This run uses the ASAP7 PDK with modified .lib files. The gates' delay, capacitance and power values were changed, so the results differ from those of the original ASAP7. The other PDK files (.lef, .gds, wire RC) are unchanged.

### src/rtl/soc_run_ctrl.sv
// Run/dump controller: holds the core in reset, runs it until a halt store or timeout, then streams a data-memory window out.
// Optional store counter built when SOC_RUN_CTRL_STORE_COUNT_EN is defined.
module soc_run_ctrl #(
  parameter int unsigned DATA_W       = 32,
  parameter int unsigned ADDR_W       = 32,
  parameter int unsigned RESET_CYCLES = 3,
  parameter int unsigned MAX_CYCLES   = 1000,
  parameter logic [ADDR_W-1:0] HALT_ADDR = ADDR_W'(32'h0000_0FFC),
  parameter logic [ADDR_W-1:0] DUMP_BASE = ADDR_W'(0),
  parameter int unsigned DUMP_WORDS   = 1024
) (
  input  logic              clk,
  input  logic              rst,
  output logic              core_rst_o,
  input  logic              data_ce_i,
  input  logic              data_we_i,
  input  logic [ADDR_W-1:0] data_addr_i,
  input  logic [DATA_W-1:0] data_wdata_i,
  output logic              mem_sel_o,
  output logic [ADDR_W-1:0] mem_addr_o,
  input  logic [DATA_W-1:0] mem_rdata_i,
  output logic              dump_valid_o,
  input  logic              dump_ready_i,
  output logic [DATA_W-1:0] dump_data_o,
  output logic [15:0]       dump_index_o,
  output logic              done_o,
  output logic              timeout_o,
  output logic [DATA_W-1:0] exit_code_o,
  output logic [31:0]       cycle_count_o,
  output logic [31:0]       store_count_o
);

  localparam int unsigned HOLD_W   = $clog2(RESET_CYCLES + 1);
  localparam logic [31:0] MAX_C    = 32'(MAX_CYCLES);
  localparam logic [15:0] LAST_IDX = 16'(DUMP_WORDS - 1);

  typedef enum logic [1:0] {S_HOLD, S_RUN, S_DUMP, S_DONE} state_t;

  state_t              state_q, state_d;
  logic [HOLD_W-1:0]   hold_cnt_q, hold_cnt_d;
  logic [15:0]         idx_q, idx_d;
  logic                last_loaded_q, last_loaded_d;
  logic                core_rst_d, mem_sel_d, dump_valid_d, done_d, timeout_d;
  logic [ADDR_W-1:0]   mem_addr_d;
  logic [DATA_W-1:0]   dump_data_d, exit_code_d;
  logic [15:0]         dump_index_d;
  logic [31:0]         cycle_count_d;

  logic        halt_c, hold_done_c, timeout_hit_c, load_c, last_hs_c;
  logic [31:0] cyc_inc_c;

  assign halt_c        = data_ce_i & data_we_i & (data_addr_i == HALT_ADDR);
  assign hold_done_c   = (hold_cnt_q == HOLD_W'(RESET_CYCLES - 1));
  assign cyc_inc_c     = cycle_count_o + 32'd1;
  assign timeout_hit_c = (cyc_inc_c == MAX_C);
  assign load_c        = (~dump_valid_o | dump_ready_i) & ~last_loaded_q;
  assign last_hs_c     = dump_valid_o & dump_ready_i & last_loaded_q;

  // State register
  always_ff @(posedge clk or posedge rst) begin
    if (rst) state_q <= S_HOLD;
    else     state_q <= state_d;
  end

  // Next-state logic
  always_comb begin
    state_d = state_q;
    case (state_q)
      S_HOLD: if (hold_done_c)             state_d = S_RUN;
      S_RUN:  if (halt_c || timeout_hit_c) state_d = S_DUMP;
      S_DUMP: if (last_hs_c)               state_d = S_DONE;
      default: state_d = state_q;
    endcase
  end

  // Next values of the registered outputs and datapath
  always_comb begin
    hold_cnt_d    = hold_cnt_q;
    idx_d         = idx_q;
    last_loaded_d = last_loaded_q;
    core_rst_d    = core_rst_o;
    mem_sel_d     = mem_sel_o;
    mem_addr_d    = mem_addr_o;
    dump_valid_d  = dump_valid_o;
    dump_data_d   = dump_data_o;
    dump_index_d  = dump_index_o;
    done_d        = done_o;
    timeout_d     = timeout_o;
    exit_code_d   = exit_code_o;
    cycle_count_d = cycle_count_o;
    case (state_q)
      S_HOLD: begin
        if (hold_done_c) core_rst_d = 1'b0;
        else             hold_cnt_d = hold_cnt_q + HOLD_W'(1);
      end
      S_RUN: begin
        cycle_count_d = cyc_inc_c;
        if (halt_c || timeout_hit_c) begin
          core_rst_d    = 1'b1;
          mem_sel_d     = 1'b1;
          mem_addr_d    = DUMP_BASE;
          idx_d         = 16'd0;
          last_loaded_d = 1'b0;
          // A halt in the final cycle takes precedence over the timeout
          if (halt_c) exit_code_d = data_wdata_i;
          else        timeout_d   = 1'b1;
        end
      end
      S_DUMP: begin
        if (last_hs_c) begin
          dump_valid_d = 1'b0;
          mem_sel_d    = 1'b0;
          done_d       = 1'b1;
        end else if (load_c) begin
          dump_data_d   = mem_rdata_i;
          dump_index_d  = idx_q;
          dump_valid_d  = 1'b1;
          idx_d         = idx_q + 16'd1;
          mem_addr_d    = mem_addr_o + ADDR_W'(4);
          last_loaded_d = (idx_q == LAST_IDX);
        end
      end
      default: ;
    endcase
  end

  // Output and datapath registers
  always_ff @(posedge clk or posedge rst) begin
    if (rst) begin
      hold_cnt_q    <= '0;
      idx_q         <= '0;
      last_loaded_q <= 1'b0;
      core_rst_o    <= 1'b1;
      mem_sel_o     <= 1'b0;
      mem_addr_o    <= '0;
      dump_valid_o  <= 1'b0;
      dump_data_o   <= '0;
      dump_index_o  <= '0;
      done_o        <= 1'b0;
      timeout_o     <= 1'b0;
      exit_code_o   <= '0;
      cycle_count_o <= '0;
    end else begin
      hold_cnt_q    <= hold_cnt_d;
      idx_q         <= idx_d;
      last_loaded_q <= last_loaded_d;
      core_rst_o    <= core_rst_d;
      mem_sel_o     <= mem_sel_d;
      mem_addr_o    <= mem_addr_d;
      dump_valid_o  <= dump_valid_d;
      dump_data_o   <= dump_data_d;
      dump_index_o  <= dump_index_d;
      done_o        <= done_d;
      timeout_o     <= timeout_d;
      exit_code_o   <= exit_code_d;
      cycle_count_o <= cycle_count_d;
    end
  end

`ifdef SOC_RUN_CTRL_STORE_COUNT_EN
  // Saturating count of RUN-state stores, halt store included
  always_ff @(posedge clk or posedge rst) begin
    if (rst) begin
      store_count_o <= '0;
    end else if (state_q == S_RUN && data_ce_i && data_we_i &&
                 store_count_o != 32'hFFFF_FFFF) begin
      store_count_o <= store_count_o + 32'd1;
    end
  end
`else
  assign store_count_o = 32'd0;
`endif

endmodule

### config.mk
export PLATFORM = asap7
export DESIGN_NAME = soc_run_ctrl
export DESIGN_NICKNAME = d
export VERILOG_FILES = /design/src/rtl/soc_run_ctrl.sv
export SDC_FILE = /design/constraint.sdc
export NUM_CORES = 1
export LEC_CHECK = 0
export BUFFER_PORTS_ARGS = -buffer_cell BUFx2_ASAP7_75t_R
export CAP_MARGIN = 20
export CORE_UTILIZATION = 40
export CORNER = TC
export DETAILED_ROUTE_END_ITERATION = 10
export SLEW_MARGIN = 20
export SYNTH_ARGS = -nofsm -noshare
export SYNTH_HDL_FRONTEND = slang
export SYNTH_SLANG_ARGS = --single-unit
export TC_NLDM_LIB_FILES = /design/modified/asap7sc7p5t_AO_RVT_TT_nldm_211120.lib /design/modified/asap7sc7p5t_INVBUF_RVT_TT_nldm_220122.lib /design/modified/asap7sc7p5t_OA_RVT_TT_nldm_211120.lib /design/modified/asap7sc7p5t_SIMPLE_RVT_TT_nldm_211120.lib /design/modified/asap7sc7p5t_SEQ_RVT_TT_nldm_220123.lib
export TNS_END_PERCENT = 50
### constraint.sdc
# times in ps, capacitances in fF
create_clock -name clk -period 590 [get_ports clk]
set_input_delay 88.5 -clock clk [delete_from_list [all_inputs] [get_ports clk]]
set_output_delay 88.5 -clock clk [all_outputs]
set_load 10 [all_outputs]
### asap7_excerpts/config.mk
# From asap7/config.mk (excerpt)
# A value set with ?= is a default, which the design's own settings replace.
export DONT_USE_CELLS          = *x1p*_ASAP7* *xp*_ASAP7*
export DONT_USE_CELLS          += SDF* ICG*
export PLACE_DENSITY ?= 0.60
export MIN_ROUTING_LAYER       ?= M2
export MIN_CLK_ROUTING_LAYER   ?= M4
export MAX_ROUTING_LAYER       ?= M7
### asap7_excerpts/tech.lef
# From asap7/lef/asap7_tech_1x_201209.lef (excerpt)
LAYER M1
  TYPE ROUTING ;
  DIRECTION VERTICAL ;
  PITCH 0.036 ;
  WIDTH 0.018 ;
END M1
LAYER M2
  TYPE ROUTING ;
  DIRECTION HORIZONTAL ;
  WIDTH 0.018 ;
  PITCH 0.045 0.036 ;
END M2
LAYER M3
  TYPE ROUTING ;
  DIRECTION VERTICAL ;
  PITCH 0.036 ;
  WIDTH 0.018 ;
END M3
LAYER M4
  TYPE ROUTING ;
  DIRECTION HORIZONTAL ;
  PITCH 0.048 ;
  WIDTH 0.024 ;
END M4
LAYER M5
  TYPE ROUTING ;
  DIRECTION VERTICAL ;
  PITCH 0.048 ;
  WIDTH 0.024 ;
END M5
LAYER M6
  TYPE ROUTING ;
  DIRECTION HORIZONTAL ;
  PITCH 0.064 ;
  WIDTH 0.032 ;
END M6
LAYER M7
  TYPE ROUTING ;
  DIRECTION VERTICAL ;
  PITCH 0.064 ;
  WIDTH 0.032 ;
  TYPE ROUTING ;
  DIRECTION VERTICAL ;
END M7
# From asap7/lef/asap7sc7p5t_28_R_1x_220121a.lef (excerpt)
SITE asap7sc7p5t
  CLASS CORE ;
  SIZE 0.054 BY 0.270 ;
END asap7sc7p5t
### asap7_excerpts/setRC.tcl
# From asap7/setRC.tcl (excerpt)
# kohm/um and fF/um, for estimates until the routed wires are extracted.
set_layer_rc -layer M2 -resistance 4.62311E-02 -capacitance 1.84542E-01
set_layer_rc -layer M3 -resistance 3.63251E-02 -capacitance 1.53955E-01
set_layer_rc -layer M4 -resistance 2.03083E-02 -capacitance 1.89434E-01
set_layer_rc -layer M5 -resistance 1.93005E-02 -capacitance 1.71593E-01
set_layer_rc -layer M6 -resistance 1.18619E-02 -capacitance 1.76146E-01
set_layer_rc -layer M7 -resistance 1.25311E-02 -capacitance 1.47030E-01
set_wire_rc -signal -resistance 3.23151E-02 -capacitance 1.73323E-01
set_wire_rc -clock -resistance 5.13971E-02 -capacitance 1.44549E-01
### asap7_excerpts/modified/cells.lib
/* modified .lib: these are not the original PDK's values */
/* Excerpt of the modified library that the flow read. It holds, for a selection of cell families,
   the type with the most total area after synthesis of run 1. It also covers part of the worst
   setup path after synthesis of run 1. Delay tables are given for some arcs of that path, cut to
   the rows and columns near its slews and loads. Where several tables fit an arc's edges, the
   slowest sets its delay; tables that set no delay on this path are left out. Further tables are
   examples, with their first few index points only. Units and nominal conditions, the same in each
   file, are given once. Other cells, attributes and tables are omitted. */
/* /design/modified/asap7sc7p5t_AO_RVT_TT_nldm_211120.lib (modified) */
library (asap7sc7p5t_AO_RVT_TT_nldm_211120) {
  delay_model : table_lookup;
  capacitive_load_unit (1,ff);
  leakage_power_unit : "1pW";
  time_unit : "1ps";
  voltage_unit : "1V";
  nom_voltage : 0.7;
  lu_table_template (delay_template_7x7_x1) {
    variable_1 : input_net_transition;
    variable_2 : total_output_net_capacitance;
  }
  cell (AO21x1_ASAP7_75t_R) {
    area : 0.08748;
    leakage_power () {
      value : 139.533;
    }
    pin (Y) {
      direction : output;
      function : "(A1 * A2) + (B)";
    }
    pin (A1) {
      direction : input;
      capacitance : 0.489302;
    }
    pin (A2) {
      direction : input;
      capacitance : 0.501618;
    }
    pin (B) {
      direction : input;
      capacitance : 0.502249;
    }
  }
  cell (AO32x1_ASAP7_75t_R) {
    area : 0.11664;
    pin (Y) {
      direction : output;
      function : "(A1 * A2 * A3) + (B1 * B2)";
      timing () {
        related_pin : "A3";
        timing_sense : positive_unate;
        timing_type : combinational;
        when : "(A1 * A2 * B1 * !B2)";
        cell_rise (delay_template_7x7_x1) {
          index_1 ("20, 40, 80");
          index_2 ("0.72, 1.44");
          values ( \
            "17.8008, 20.3921", \
            "19.8712, 22.49", \
            "22.9773, 25.6786" \
          );
        }
      }
    }
    pin (A1) {
      direction : input;
      capacitance : 0.442111;
    }
    pin (A2) {
      direction : input;
      capacitance : 0.366847;
    }
    pin (A3) {
      direction : input;
      capacitance : 0.409488;
    }
    pin (B1) {
      direction : input;
      capacitance : 0.389885;
    }
    pin (B2) {
      direction : input;
      capacitance : 0.352997;
    }
  }
}
/* /design/modified/asap7sc7p5t_INVBUF_RVT_TT_nldm_220122.lib (modified) */
library (asap7sc7p5t_INVBUF_RVT_TT_nldm_211120) {
  lu_table_template (delay_template_7x7_x1) {
    variable_1 : input_net_transition;
    variable_2 : total_output_net_capacitance;
  }
  power_lut_template (power_template_7x7_x1) {
    variable_1 : input_transition_time;
    variable_2 : total_output_net_capacitance;
  }
  cell (BUFx2_ASAP7_75t_R) {
    area : 0.0729;
    leakage_power () {
      value : 244.203;
    }
    pin (Y) {
      direction : output;
      function : "A";
      timing () {
        related_pin : "A";
        timing_sense : positive_unate;
        timing_type : combinational;
        cell_rise (delay_template_7x7_x1) {
          index_1 ("5, 10");
          index_2 ("1.44, 2.88");
          values ( \
            "17.1391, 20.4947", \
            "18.9382, 22.2233" \
          );
        }
      }
    }
    pin (A) {
      direction : input;
      capacitance : 0.507565;
    }
  }
  cell (INVx1_ASAP7_75t_R) {
    area : 0.04374;
    leakage_power () {
      value : 65.9949;
    }
    pin (Y) {
      direction : output;
      function : "!A";
      timing () {
        related_pin : "A";
        timing_sense : negative_unate;
        timing_type : combinational;
        cell_rise (delay_template_7x7_x1) {
          index_1 ("5, 10, 20");
          index_2 ("0.72, 1.44, 2.88");
          values ( \
            "4.07522, 5.80634, 9.18954", \
            "5.13262, 6.85338, 10.2146", \
            "6.83999, 9.00847, 12.4871" \
          );
        }
      }
      internal_power () {
        related_pin : "A";
        rise_power (power_template_7x7_x1) {
          index_1 ("5, 10");
          index_2 ("0.72, 1.44");
          values ( \
            "0.0765929, 0.0785969", \
            "0.0732293, 0.0751199" \
          );
        }
      }
    }
    pin (A) {
      direction : input;
      capacitance : 0.564134;
    }
  }
}
/* /design/modified/asap7sc7p5t_OA_RVT_TT_nldm_211120.lib (modified) */
library (asap7sc7p5t_OA_RVT_TT_nldm_211120) {
  lu_table_template (delay_template_7x7_x1) {
    variable_1 : input_net_transition;
    variable_2 : total_output_net_capacitance;
  }
  power_lut_template (power_template_7x7_x1) {
    variable_1 : input_transition_time;
    variable_2 : total_output_net_capacitance;
  }
  cell (OA21x2_ASAP7_75t_R) {
    area : 0.10206;
    leakage_power () {
      value : 293.406;
    }
    pin (Y) {
      direction : output;
      function : "(A1 * B) + (A2 * B)";
      timing () {
        related_pin : "A1";
        timing_sense : positive_unate;
        timing_type : combinational;
        cell_rise (delay_template_7x7_x1) {
          index_1 ("5, 10, 20");
          index_2 ("1.44, 2.88");
          values ( \
            "14.3037, 16.8046", \
            "15.3351, 17.8343", \
            "17.5799, 20.0412" \
          );
        }
      }
      internal_power () {
        related_pin : "B";
        when : "(!A1 * A2)";
        rise_power (power_template_7x7_x1) {
          index_1 ("5, 10, 20");
          index_2 ("1.44, 2.88, 5.76");
          values ( \
            "0.104696, 0.109755, 0.114888", \
            "0.102464, 0.10737, 0.112635", \
            "0.0999412, 0.102213, 0.10793" \
          );
        }
      }
    }
    pin (A1) {
      direction : input;
      capacitance : 0.587965;
    }
    pin (A2) {
      direction : input;
      capacitance : 0.619984;
    }
    pin (B) {
      direction : input;
      capacitance : 0.607013;
    }
  }
}
/* /design/modified/asap7sc7p5t_SIMPLE_RVT_TT_nldm_211120.lib (modified) */
library (asap7sc7p5t_SIMPLE_RVT_TT_nldm_211120) {
  lu_table_template (delay_template_7x7_x1) {
    variable_1 : input_net_transition;
    variable_2 : total_output_net_capacitance;
  }
  cell (AND3x1_ASAP7_75t_R) {
    area : 0.08748;
    leakage_power () {
      value : 185.398;
    }
    pin (Y) {
      direction : output;
      function : "(A * B * C)";
      timing () {
        related_pin : "A";
        timing_sense : positive_unate;
        timing_type : combinational;
        cell_rise (delay_template_7x7_x1) {
          index_1 ("5, 10");
          index_2 ("0.72, 1.44");
          values ( \
            "15.3322, 17.9799", \
            "16.2393, 18.9201" \
          );
        }
      }
    }
    pin (A) {
      direction : input;
      capacitance : 0.636935;
    }
    pin (B) {
      direction : input;
      capacitance : 0.597256;
    }
    pin (C) {
      direction : input;
      capacitance : 0.596473;
    }
  }
  cell (NAND2x1_ASAP7_75t_R) {
    area : 0.08748;
    leakage_power () {
      value : 198.893;
    }
    pin (Y) {
      direction : output;
      function : "(!A) + (!B)";
      timing () {
        related_pin : "B";
        timing_sense : negative_unate;
        timing_type : combinational;
        cell_rise (delay_template_7x7_x1) {
          index_1 ("10, 20, 40");
          index_2 ("2.88, 5.76, 11.52");
          values ( \
            "19.4231, 31.204, 54.4595", \
            "23.1045, 34.8334, 58.2285", \
            "30.4839, 42.6525, 65.8938" \
          );
        }
      }
    }
    pin (A) {
      direction : input;
      capacitance : 0.821852;
    }
    pin (B) {
      direction : input;
      capacitance : 0.821975;
    }
  }
  cell (NOR2x1_ASAP7_75t_R) {
    area : 0.08748;
    leakage_power () {
      value : 159.202;
    }
    pin (Y) {
      direction : output;
      function : "(!A * !B)";
      timing () {
        related_pin : "A";
        timing_sense : negative_unate;
        timing_type : combinational;
        cell_rise (delay_template_7x7_x1) {
          index_1 ("10, 20, 40");
          index_2 ("1.44, 2.88, 5.76");
          values ( \
            "12.535, 17.6512, 27.7744", \
            "15.0269, 20.1705, 30.3192", \
            "18.5512, 24.6158, 35.1941" \
          );
        }
      }
    }
    pin (A) {
      direction : input;
      capacitance : 1.17159;
    }
    pin (B) {
      direction : input;
      capacitance : 1.1901;
    }
  }
  cell (OR2x2_ASAP7_75t_R) {
    area : 0.08748;
    leakage_power () {
      value : 223.777;
    }
    pin (Y) {
      direction : output;
      function : "(A) + (B)";
    }
    pin (A) {
      direction : input;
      capacitance : 0.60806;
    }
    pin (B) {
      direction : input;
      capacitance : 0.624917;
    }
  }
  cell (OR3x1_ASAP7_75t_R) {
    area : 0.08748;
    pin (Y) {
      direction : output;
      function : "(A) + (B) + (C)";
      timing () {
        related_pin : "A";
        timing_sense : positive_unate;
        timing_type : combinational;
        cell_fall (delay_template_7x7_x1) {
          index_1 ("20, 40");
          index_2 ("2.88, 5.76");
          values ( \
            "34.8495, 44.0246", \
            "39.8488, 48.9991" \
          );
        }
      }
    }
    pin (A) {
      direction : input;
      capacitance : 0.709811;
    }
    pin (B) {
      direction : input;
      capacitance : 0.663674;
    }
    pin (C) {
      direction : input;
      capacitance : 0.664018;
    }
  }
  cell (TIEHIx1_ASAP7_75t_R) {
    area : 0.04374;
    leakage_power () {
      value : 1.89396;
    }
    pin (H) {
      direction : output;
      function : "1";
    }
  }
  cell (XNOR2x2_ASAP7_75t_R) {
    area : 0.16038;
    leakage_power () {
      value : 331.152;
    }
    pin (Y) {
      direction : output;
      function : "(A * B) + (!A * !B)";
      timing () {
        related_pin : "B";
        timing_sense : negative_unate;
        timing_type : combinational;
        when : "!A";
        cell_fall (delay_template_7x7_x1) {
          index_1 ("10, 20");
          index_2 ("1.44, 2.88, 5.76");
          values ( \
            "19.9433, 21.9708, 25.3009", \
            "21.4134, 23.4545, 26.7802" \
          );
        }
      }
    }
    pin (A) {
      direction : input;
      capacitance : 0.81703;
    }
    pin (B) {
      direction : input;
      capacitance : 0.789892;
    }
  }
}
/* /design/modified/asap7sc7p5t_SEQ_RVT_TT_nldm_220123.lib (modified) */
library (asap7sc7p5t_SEQ_RVT_TT_nldm_220123) {
  lu_table_template (delay_template_7x7) {
    variable_1 : input_net_transition;
    variable_2 : total_output_net_capacitance;
  }
  power_lut_template (passive_power_template_7x1) {
    variable_1 : input_transition_time;
  }
  cell (DFFASRHQNx1_ASAP7_75t_R) {
    area : 0.37908;
    leakage_power () {
      value : 346.266;
    }
    pin (QN) {
      direction : output;
      function : "IQN";
      timing () {
        related_pin : "CLK";
        timing_sense : non_unate;
        timing_type : rising_edge;
        cell_fall (delay_template_7x7) {
          index_1 ("5, 10");
          index_2 ("2.88, 5.76, 11.52");
          values ( \
            "69.9047, 83.8711, 106.35", \
            "71.7032, 85.6695, 108.154" \
          );
        }
      }
    }
    pin (CLK) {
      direction : input;
      capacitance : 0.518447;
      internal_power () {
        when : "(!D * !RESETN * !SETN * !QN)";
        rise_power (passive_power_template_7x1) {
          index_1 ("5, 10");
          values ( \
            "0.138847, 0.137336" \
          );
        }
      }
    }
    pin (D) {
      direction : input;
      capacitance : 0.62908;
    }
    pin (RESETN) {
      direction : input;
      capacitance : 0.828565;
    }
    pin (SETN) {
      direction : input;
      capacitance : 1.20898;
    }
    ff (IQN,IQNN) {
      clear : "!SETN";
      clocked_on : "CLK";
      next_state : "!D";
      preset : "!RESETN";
    }
  }
}
Results with the modified .lib:
### After elaboration in Yosys (flattened, before gate mapping)

Cells that the tools add are included.

* logic and storage cells: 79
* bits in writable memories: 0
* memories kept: 0
* bits in registers: 170
* latch bits: 0
* output and inout bits: 181
* memory bits (read-only): 0

* $add $sub $neg: 4
* div/mod/pow operators: 0
* multiplexer cells: 23
* multiply operators: 0
* equality and inequality tests: 11
* bitwise operators: 11
* $lt $le $gt $ge: 0
* shift operators: 0
* reduce and logical (&&, ||, !) cells: 16

Operator list (count)
* $mux 32: 3
* $pmux 32 s2: 1
* $mux 16: 3
* $add 32x1->32 const B: 1
* $add 32x3->32 const B: 1
* $eq 32x10->1 const B: 1
* $eq 32x12->1 const B: 1
* $pmux 16 s2: 1
* $add 16x1->16 const B: 1
* $eq 16x10->1 const B: 1
* $reduce_and 3->1: 5
* $ne 2x2->1 const B: 5
* $mux 1: 8
* $reduce_and 4->1: 2
* $mux 2: 3
* $pmux 1 s2: 3
* $pmux 2 s3: 1
* $reduce_and 2->1: 3
* $reduce_bool 2->1: 3
* $and 1x1->1: 5
* $not 1->1: 5
* $eq 2x2->1 const B: 2
* $reduce_bool 3->1: 1
* $add 2x1->2 const B: 1
* other kinds (4): 4

### Logic depth before layout (Yosys ltp)

Gate-level depths: netlist of run 1.

* depth in word-level cells: 6
* depth in mapped cells: 11
* gate-level depth less buffers: 9

### Least setup slack after synthesis of run 1

No wires, ideal clock.

* path type: register -> register
* from: register cycle_count_o[0]
* to: register core_rst_o
* data arrival time: 429.5 ps
* library setup time: 19.3 ps
* stages on the path, launching flop included: 12
* buffers on the path: 2
* slack: 141.2 ps
* path through: DFFASRHQNx1 > OR4x1 > OR3x1 > BUFx3 > OR3x1 > NOR2x1 > XNOR2x2 > OR5x1 > OR5x1 > NAND2x1 > AO32x1 > BUFx2

* cells in the longest elaborated chain, start to end: 5

Ends and longest elaborated chain
* start, declared: line 29 `output logic [31:0] cycle_count_o,`
* start signal, assigned: line 156 `cycle_count_o <= cycle_count_d;`
* $add 32x1->32: line 54 `assign cyc_inc_c = cycle_count_o + 32'd1;`
* $eq 32x10->1: line 55 `assign timeout_hit_c = (cyc_inc_c == MAX_C);`
* $logic_or 1x1->1: line 98 `if (halt_c || timeout_hit_c) begin`
* $ne 2x2->1 (no line)
* $reduce_and 3->1 (no line)
* end signal, assigned: line 147 `core_rst_o <= core_rst_d;`
* end, declared: line 14 `output logic core_rst_o,`

No other way between the ends.
A chain may end at the register's enable or synchronous reset.

### Worst setup path after layout of run 1

* from: register cycle_count_o[0]
* to: register mem_addr_o[18]

* cells in the longest elaborated chain, start to end: 5

Ends and longest elaborated chain
* $add 32x1->32: line 54
* $eq 32x10->1: line 55
* $logic_or 1x1->1: line 98
* $ne 2x2->1 (no line)
* $reduce_and 4->1 (no line)
* end signal, assigned: line 149 `mem_addr_o <= mem_addr_d;`
* end, declared: line 20 `output logic [ADDR_W-1:0] mem_addr_o,`

No other way between the ends.

### The excerpt's cells in the synthesized netlist of run 1

Instances and area
* DFFASRHQNx1: count 168, total area 63.685 um^2
* OA21x2: count 92, total area 9.390 um^2
* INVx1: count 189, total area 8.267 um^2
* AO21x1: count 85, total area 7.436 um^2
* BUFx2: count 82, total area 5.978 um^2
* OR2x2: count 61, total area 5.336 um^2
* XNOR2x2: count 32, total area 5.132 um^2
* OR3x1: count 46, total area 4.024 um^2
* NAND2x1: count 28, total area 2.449 um^2
* AND3x1: count 25, total area 2.187 um^2
* NOR2x1: count 9, total area 0.787 um^2
* AO32x1: count 2, total area 0.233 um^2
* TIEHIx1: count 1, total area 0.044 um^2
* types not in the excerpt (16): count 143, total area 16.927 um^2
* total: count 963, total area 131.876 um^2

### Worst setup path after synthesis of run 1, arc by arc

No wires, ideal clock.

* path type: register -> register
* launch clock arrival: 0.0 ps

Arcs
* DFFASRHQNx1: pins CLK -> QN, edge in and out rise -> fall, slew at the input 0.0 ps, fanout 5, output load 3.46 fF, arc delay 70.9 ps, output arrival 70.9 ps
* OR4x1: pins A -> Y, edge in and out fall -> fall, slew at the input 43.5 ps, fanout 4, output load 4.01 fF, arc delay 50.2 ps, output arrival 121.1 ps
* OR3x1: pins B -> Y, edge in and out fall -> fall, slew at the input 32.3 ps, fanout 4, output load 2.59 fF, arc delay 37.5 ps, output arrival 158.6 ps
* BUFx3: pins A -> Y, edge in and out fall -> fall, slew at the input 21.8 ps, fanout 10, output load 7.11 fF, arc delay 30.1 ps, output arrival 188.7 ps
* OR3x1: pins A -> Y, edge in and out fall -> fall, slew at the input 20.6 ps, fanout 4, output load 3.51 fF, arc delay 37.0 ps, output arrival 225.7 ps
* NOR2x1: pins A -> Y, edge in and out fall -> rise, slew at the input 26.9 ps, fanout 2, output load 1.79 fF, arc delay 17.6 ps, output arrival 243.2 ps
* XNOR2x2: pins B -> Y, edge in and out rise -> fall, slew at the input 19.9 ps, fanout 2, output load 1.06 fF, arc delay 20.9 ps, output arrival 264.1 ps
* OR5x1: pins C -> Y, edge in and out fall -> fall, slew at the input 6.1 ps, fanout 1, output load 0.56 fF, arc delay 37.6 ps, output arrival 301.7 ps
* OR5x1: pins C -> Y, edge in and out fall -> fall, slew at the input 13.3 ps, fanout 9, output load 4.81 fF, arc delay 57.4 ps, output arrival 359.1 ps
* NAND2x1: pins B -> Y, edge in and out fall -> rise, slew at the input 39.1 ps, fanout 7, output load 3.81 fF, arc delay 34.1 ps, output arrival 393.2 ps
* AO32x1: pins A3 -> Y, edge in and out rise -> rise, slew at the input 45.1 ps, fanout 1, output load 0.51 fF, arc delay 19.5 ps, output arrival 412.7 ps
* BUFx2: pins A -> Y, edge in and out rise -> rise, slew at the input 9.1 ps, fanout 1, output load 0.63 fF, arc delay 16.8 ps, output arrival 429.5 ps

* data arrival time: 429.5 ps
* required time: 570.7 ps
* slack: 141.2 ps

Results with the modified .lib:
==> metrics.txt, run 1 <==
outcome complete, no violations; DR DRC count 0; initial core utilization 40.91%; Layout area overhead 23.54%; fmax 1877 MHz; adder-cell share of the synthesized area 0%; Port Buffers 247; post-CTS resize count 0; DRT antenna net count 0; syn avg cell area about 0.14 um2; CTS Buf Count 17; chip height between 20 and 25 um; vias in the first global route 9455; hold slack 17.61 ps; power density over cell area 2335 nW/um2; Crit Path Category register to register; Unique masters post-synth 29; max cap viols 0; Reg clk slew, reported paths approximately 17 ps; CTS Root Cell BUFx4; Placer Congestion 0.5689; minimum clock period 532.6 ps; Slew Limit Fails 0; Sum Neg Setup Slack 0 ps; XOR/XNOR share of the synthesized area 3.892%; worst min-delay path class primary input to register; CTS sink cnt 168; compound-cell area share of the yosys netlist 19.38%; CTS Buffer Depth 2; Post-CTS Setup Inserts 0; CTS tree done; asr flop ratio synth 100.0%; RSZ-0062 raised after global routing false; simple-gate share of the synthesized area 17.37%; WP data required about 660 ps; share of layout cells above drive strength 1 between 30% and 40%; prevailing post-synth register cell DFFASRHQNx1; Max VDD drop 1.490 mV; first-pass GRT wire length 4.821 mm; I/O pin total 282; Startpoint Class register; nets 1456; initial DRC count ~270; WL/cell 2.047 um; Inserted Diodes 0; dpl hpwl 2.239 mm; Layout Skew approximately 6.5 ps; worst skew pair latency 86 ps; Static Leakage 211.8 nW; final number of hold-violating endpoints 0; Cells after Synth 963; Worst Tran Pin Value 200.2 ps; post-synthesis register bit count 168; area of the core 322.4 um2; largest family of logic cells by synthesized area compound AO/OA/AOI/OAI gates; die area between 400 and 500 um2; crit path DAT between 500 and 600 ps; Yosys warnings 1; Crit. End Element register; Total Wirelength 3.070 mm; hold-fix buffer count after cts 0; post-synthesis instance area 131.9 um2; vias per cell ~6.7; Slew HR a little under two fifths; total gr overflow 0; Via Count 10020; FP Rows 66; H-tree levels 4; Pre-antenna DRT Iters 5; post-synthesis sequential area ratio 48.29%; # setup viols final 0; gr usage total between 9 and 10%; final period utilization 90.28%; CP Max Fanout 19; Die Width 20.16 um; largest net degree at the start of global routing 63
## kinds of logic (layout without fill, tap and decap cells)
family	after synthesis	after routing
buffers and inverters	274	479
other	2	202
flip-flops	168	168
AND/OR/NAND/NOR	247	247
XOR/XNOR	32	32
AO/OA/AOI/OAI	240	240
## cell usage in the layout (no fill, tap or decap), types with 6 or more instances in the layout
cell type,instances
INVx1,188
OR4x1,19
AO21x1,85
OR3x1,46
OR5x1,12
AND2x2,17
BUFx3,7
BUFx2,247
AND4x1,19
NOR2x1,9
BUFx10,16
OR2x2,61
INVx4,6
AND3x1,25
OA21x2,92
OAI21x1,7
TIEHIx1,168
DFFASRHQNx1,168
AND5x1,8
AOI21x1,7
XNOR2x2,32
AO221x1,39
NAND2x1,28
TIELOx1,34
## layout make-up
| cell class | count | area, um2 |
|---|---|---|
| inverter | 189 | 8.296 |
| clock buffer | 18 | 3.470 |
| clock inverter | 14 | 1.400 |
| tie | 202 | 8.835 |
| sequential | 168 | 63.69 |
| fill | 1777 | 159.4 |
| timing repair buffer | 258 | 19.79 |
| tap | 132 | 3.849 |
| multi-input combinational | 519 | 53.60 |
## cells in the mapped netlist, types with 25 or more instances
library cell  number  area, um2
AND3x1            25      2.187
AO21x1            85      7.436
BUFx2             82      5.978
XNOR2x2           32      5.132
NAND2x1           28      2.449
AO221x1           39      5.686
OA21x2            92      9.390
OR3x1             46      4.024
OR2x2             61      5.336
INVx1            189      8.267
DFFASRHQNx1      168      63.69
## worst paths after layout
path                            slack [ps]  depth (start not counted)         endpoint        startpoint
worst min-delay path                    18                          2  exit_code_o[18]  data_wdata_i[18]
max in group asynchronous              449                          4         idx_q[9]               rst
min in group asynchronous               20                          3  dump_data_o[16]               rst
worst max register to register          57                          9   mem_addr_o[18]  cycle_count_o[0]
worst max-delay path                    57                          9   mem_addr_o[18]  cycle_count_o[0]
worst min register to register          54                          1        timeout_o         timeout_o
## flip-flops by register name, summed over array words and instances (netlist names)
register	cells
cycle_count_o	32
done_o	1
mem_sel_o	1
timeout_o	1
idx_q	16
mem_addr_o	30
core_rst_o	1
exit_code_o	32
state_q	2
last_loaded_q	1
dump_valid_o	1
hold_cnt_q	2
dump_index_o	16
dump_data_o	32
## per-stage QoR
stage	instances	setup WS, ps	area (um2)	util [%]	power, mW
2_1_floorplan	1163	76.49	140.6	-	0.1344
5_1_grt	1500	37.42	162.9	50.54	0.3979
3_3_place_gp	1466	65.02	157.2	48.76	0.1431
6_report	1500	57.37	162.9	50.54	0.3804
4_1_cts	1500	55.33	162.9	50.54	0.3852
3_5_place_dp	1468	60.89	158.0	49.03	0.1448
## worst max-delay path, cell delays in order, from the launching register on
cell and delay [ps]:
DFFASRHQNx1 78, OR4x1 52, OR3x1 62, OR3x2 56, OR3x1 33, AND2x2 17, OR5x1 41, OR5x1 84
NAND2x1 59, OA211x2 27
## where the power goes
part           switching (mW)  internal (mW)
clock                   0.143         0.0955
combinational          0.0364        0.00883
sequential           0.000445         0.0964
## layer usage
layer | part of all wire [%] | vias to the layer above | wire (um) | GRT usage [%]
M3 | 47 | 614 | 1451 | 17.97
M1 | - | 3746 | - | -
M5 | 5.1 | 0 | 156 | 3.139
M7 | 0 | - | 0 | 0
M2 | 37 | 5487 | 1141 | 19.89
M6 | 0 | 0 | 0 | 0
M4 | 10 | 168 | 321 | 3.966
No activity file was read; power rests on OpenSTA's default activity.
==> run 2, diff against run 1 <==
ABC_AREA = 1   (was unset)
clock period = 580 ps   (was 590 ps; I/O delays follow)
Results with the modified .lib:
==> metrics.txt, run 2 <==
outcome complete, no violations; Max VDD drop 1.543 mV; hold slack 12.31 ps; share of layout cells above drive strength 1 29.21%; Post-Layout Cell Count 1643; fmax 2649 MHz; post-synthesis sequential area ratio 43.96%; CP Max Fanout 47; CTS Buffer Depth 2; final period utilization 65.08%; vias in the first global route 9893; initial core utilization 40.44%; top cell type's share of synthesized area a little over two fifths; prevailing post-synth register cell DFFASRHQNx1; Synth top cells by count INVx1 (185), DFFASRHQNx1 (168), AO21x1 (121); Worst Tran Pin Value 204.5 ps; Crit Path Category register to register; Core Util, Final slightly below 50%; Yosys warnings 1; nets ~1600; DR DRC count 0; minimum clock period 377.5 ps; Final Cell Area 175.3 um2; largest family of logic cells by synthesized area simple AND/OR/NAND/NOR gates; XOR/XNOR share of the synthesized area between 2 and 2.5%; Placer Congestion 0.5818; Via Count around 11000; M2 WL 1.304 mm; Layout Skew between 7 and 8 ps; FP Rows 70; compound-cell area share of the yosys netlist 20.07%; WP data required ~640 ps; CTS tree done; DRT antenna net count 0; final number of hold-violating endpoints 0; asr flop ratio synth 100.0%; CTS Root Cell BUFx4; CTS sink cnt 168; Synth area leaders DFFASRHQNx1 (44%), AOI21x1 (8.9%), AO21x1 (7.3%); wire length on M4 355 um; max cap viols 0; initial DRC count 218; gr usage total under 10%; worst min-delay path class primary input to asynchronous set/reset pin; Static Leakage between 200 and 250 nW; syn avg cell area approximately 0.13 um2; vias per cell 6.558; simple-gate share of the synthesized area a little under a quarter; adder-cell share of the synthesized area 0%; area of the core 358.2 um2; RSZ-0062 raised after global routing false; Slew Limit Fails 0; total gr overflow 0; post-synthesis register bit count 168; most common cell after layout, fill and taps aside BUFx2; Layout area overhead 21.00%; worst skew pair latency 87 ps; Pre-antenna DRT Iters 4; Total Wirelength 3.354 mm; Slew HR 36.09%; die area roughly 440 um2; Inserted Diodes 0; largest registers cycle_count_o (32), dump_data_o (32), exit_code_o (32); count leader, synth INVx1; Reg clk slew, reported paths 19 ps; first-pass GRT wire length between 5 and 6 mm; power density over cell area 2204 nW/um2; I/O pin total approximately 280; CTS Buf Count 17; H-tree levels 4; dpl hpwl 2.455 mm; WL M3 roughly 1.5 mm; Port Buffers 247; WL/cell a little over 2 um; largest net degree at the start of global routing 61; Sum Neg Setup Slack 0 ps; cell taking the most area after synthesis DFFASRHQNx1; cell area after placement approximately 170 um2; most frequent cells in the layout BUFx2 (248), INVx1 (184), DFFASRHQNx1 (168), TIEHIx1 (168), AO21x1 (121); Crit. End Element register; Unique masters post-synth 33; # setup viols final 0; chip height between 20 and 25 um; Startpoint Class register; crit path DAT ~440 ps; DP Cell Count 1609; Cells after Synth 1095; Die Width 21.03 um; post-synthesis instance area 144.9 um2
-- run 2: final cells by class --
type / count / area (um2)
Inverter: 189 / 8.354
Fill cell: 2004 / 182.9
Clock buffer: 17 / 3.368
Tie cell: 202 / 8.835
Timing Repair Buffer: 257 / 19.86
Tap cell: 140 / 4.082
Multi-Input combinational cell: 656 / 65.68
Clock inverter: 14 / 1.429
Sequential cell: 168 / 63.69
-- run 2: worst paths after layout --
| kind | startpoint | endpoint | slack, ps | depth (start not counted) |
|---|---|---|---|---|
| setup / recovery | cycle_count_o[8] | mem_addr_o[8] | 203 | 13 |
| hold / removal | rst | exit_code_o[5] | 12 | 3 |
| setup reg to reg | cycle_count_o[8] | mem_addr_o[8] | 203 | 13 |
| hold reg to reg | timeout_o | timeout_o | 54 | 1 |
| max in group asynchronous | rst | dump_index_o[2] | 439 | 5 |
| min in group clk | mem_rdata_i[17] | dump_data_o[17] | 20 | 3 |
-- run 2: power breakdown --
| group | leakage [nW] | switching, mW | internal (mW) | total [mW] |
|---|---|---|---|---|
| logic | 184 | 0.0377 | 0.00928 | 0.0471 |
| registers | 28.8 | 0.000776 | 0.0984 | 0.0992 |
| clock network | 10.8 | 0.145 | 0.0953 | 0.240 |
-- run 2: critical path: stages (launching register included) --
cell         delay, ps
DFFASRHQNx1         81
NOR2x1              22
AND2x2              18
AND2x2              15
NAND2x2             19
INVx2               11
NAND2x2             13
AOI22x1              7
AND2x2              14
AND2x2              17
NAND3x2             21
AOI21x1              9
BUFx3               67
AOI21x1             19
-- run 2: metrics by stage --
step | setup WS, ps | power (mW)
4_1_cts | 198.0 | 0.3903
3_3_place_gp | 207.0 | 0.1472
5_1_grt | 186.9 | 0.4039
2_1_floorplan | 67.99 | 0.1382
3_5_place_dp | 201.8 | 0.1487
6_report | 202.5 | 0.3863
-- run 2: metal layers --
metal / vias up / GRT usage [%] / part of all wire, %
M5: 0 / 3.369 / 5.0
M1: 4058 / - / -
M4: 179 / 3.092 / 11
M7: - / 0 / 0
M6: 0 / 0 / 0
M3: 672 / 17.12 / 46
M2: 5866 / 22.05 / 39
-- run 2: what timing repair did --
action,CTS,global route
setup buffers,0,0
hold buffers,1,0
resized for setup,0,0
hold endpoints to repair,5,0
-- run 2: cell families (layout without fill, tap and decap cells) --
group | after synthesis | in the layout
DFF | 168 | 168
and+or+nand+nor | 364 | 364
xor gates and xnor gates | 19 | 19
AOI/OAI and AO/OA | 273 | 273
other | 2 | 202
buffers and inverters | 269 | 477
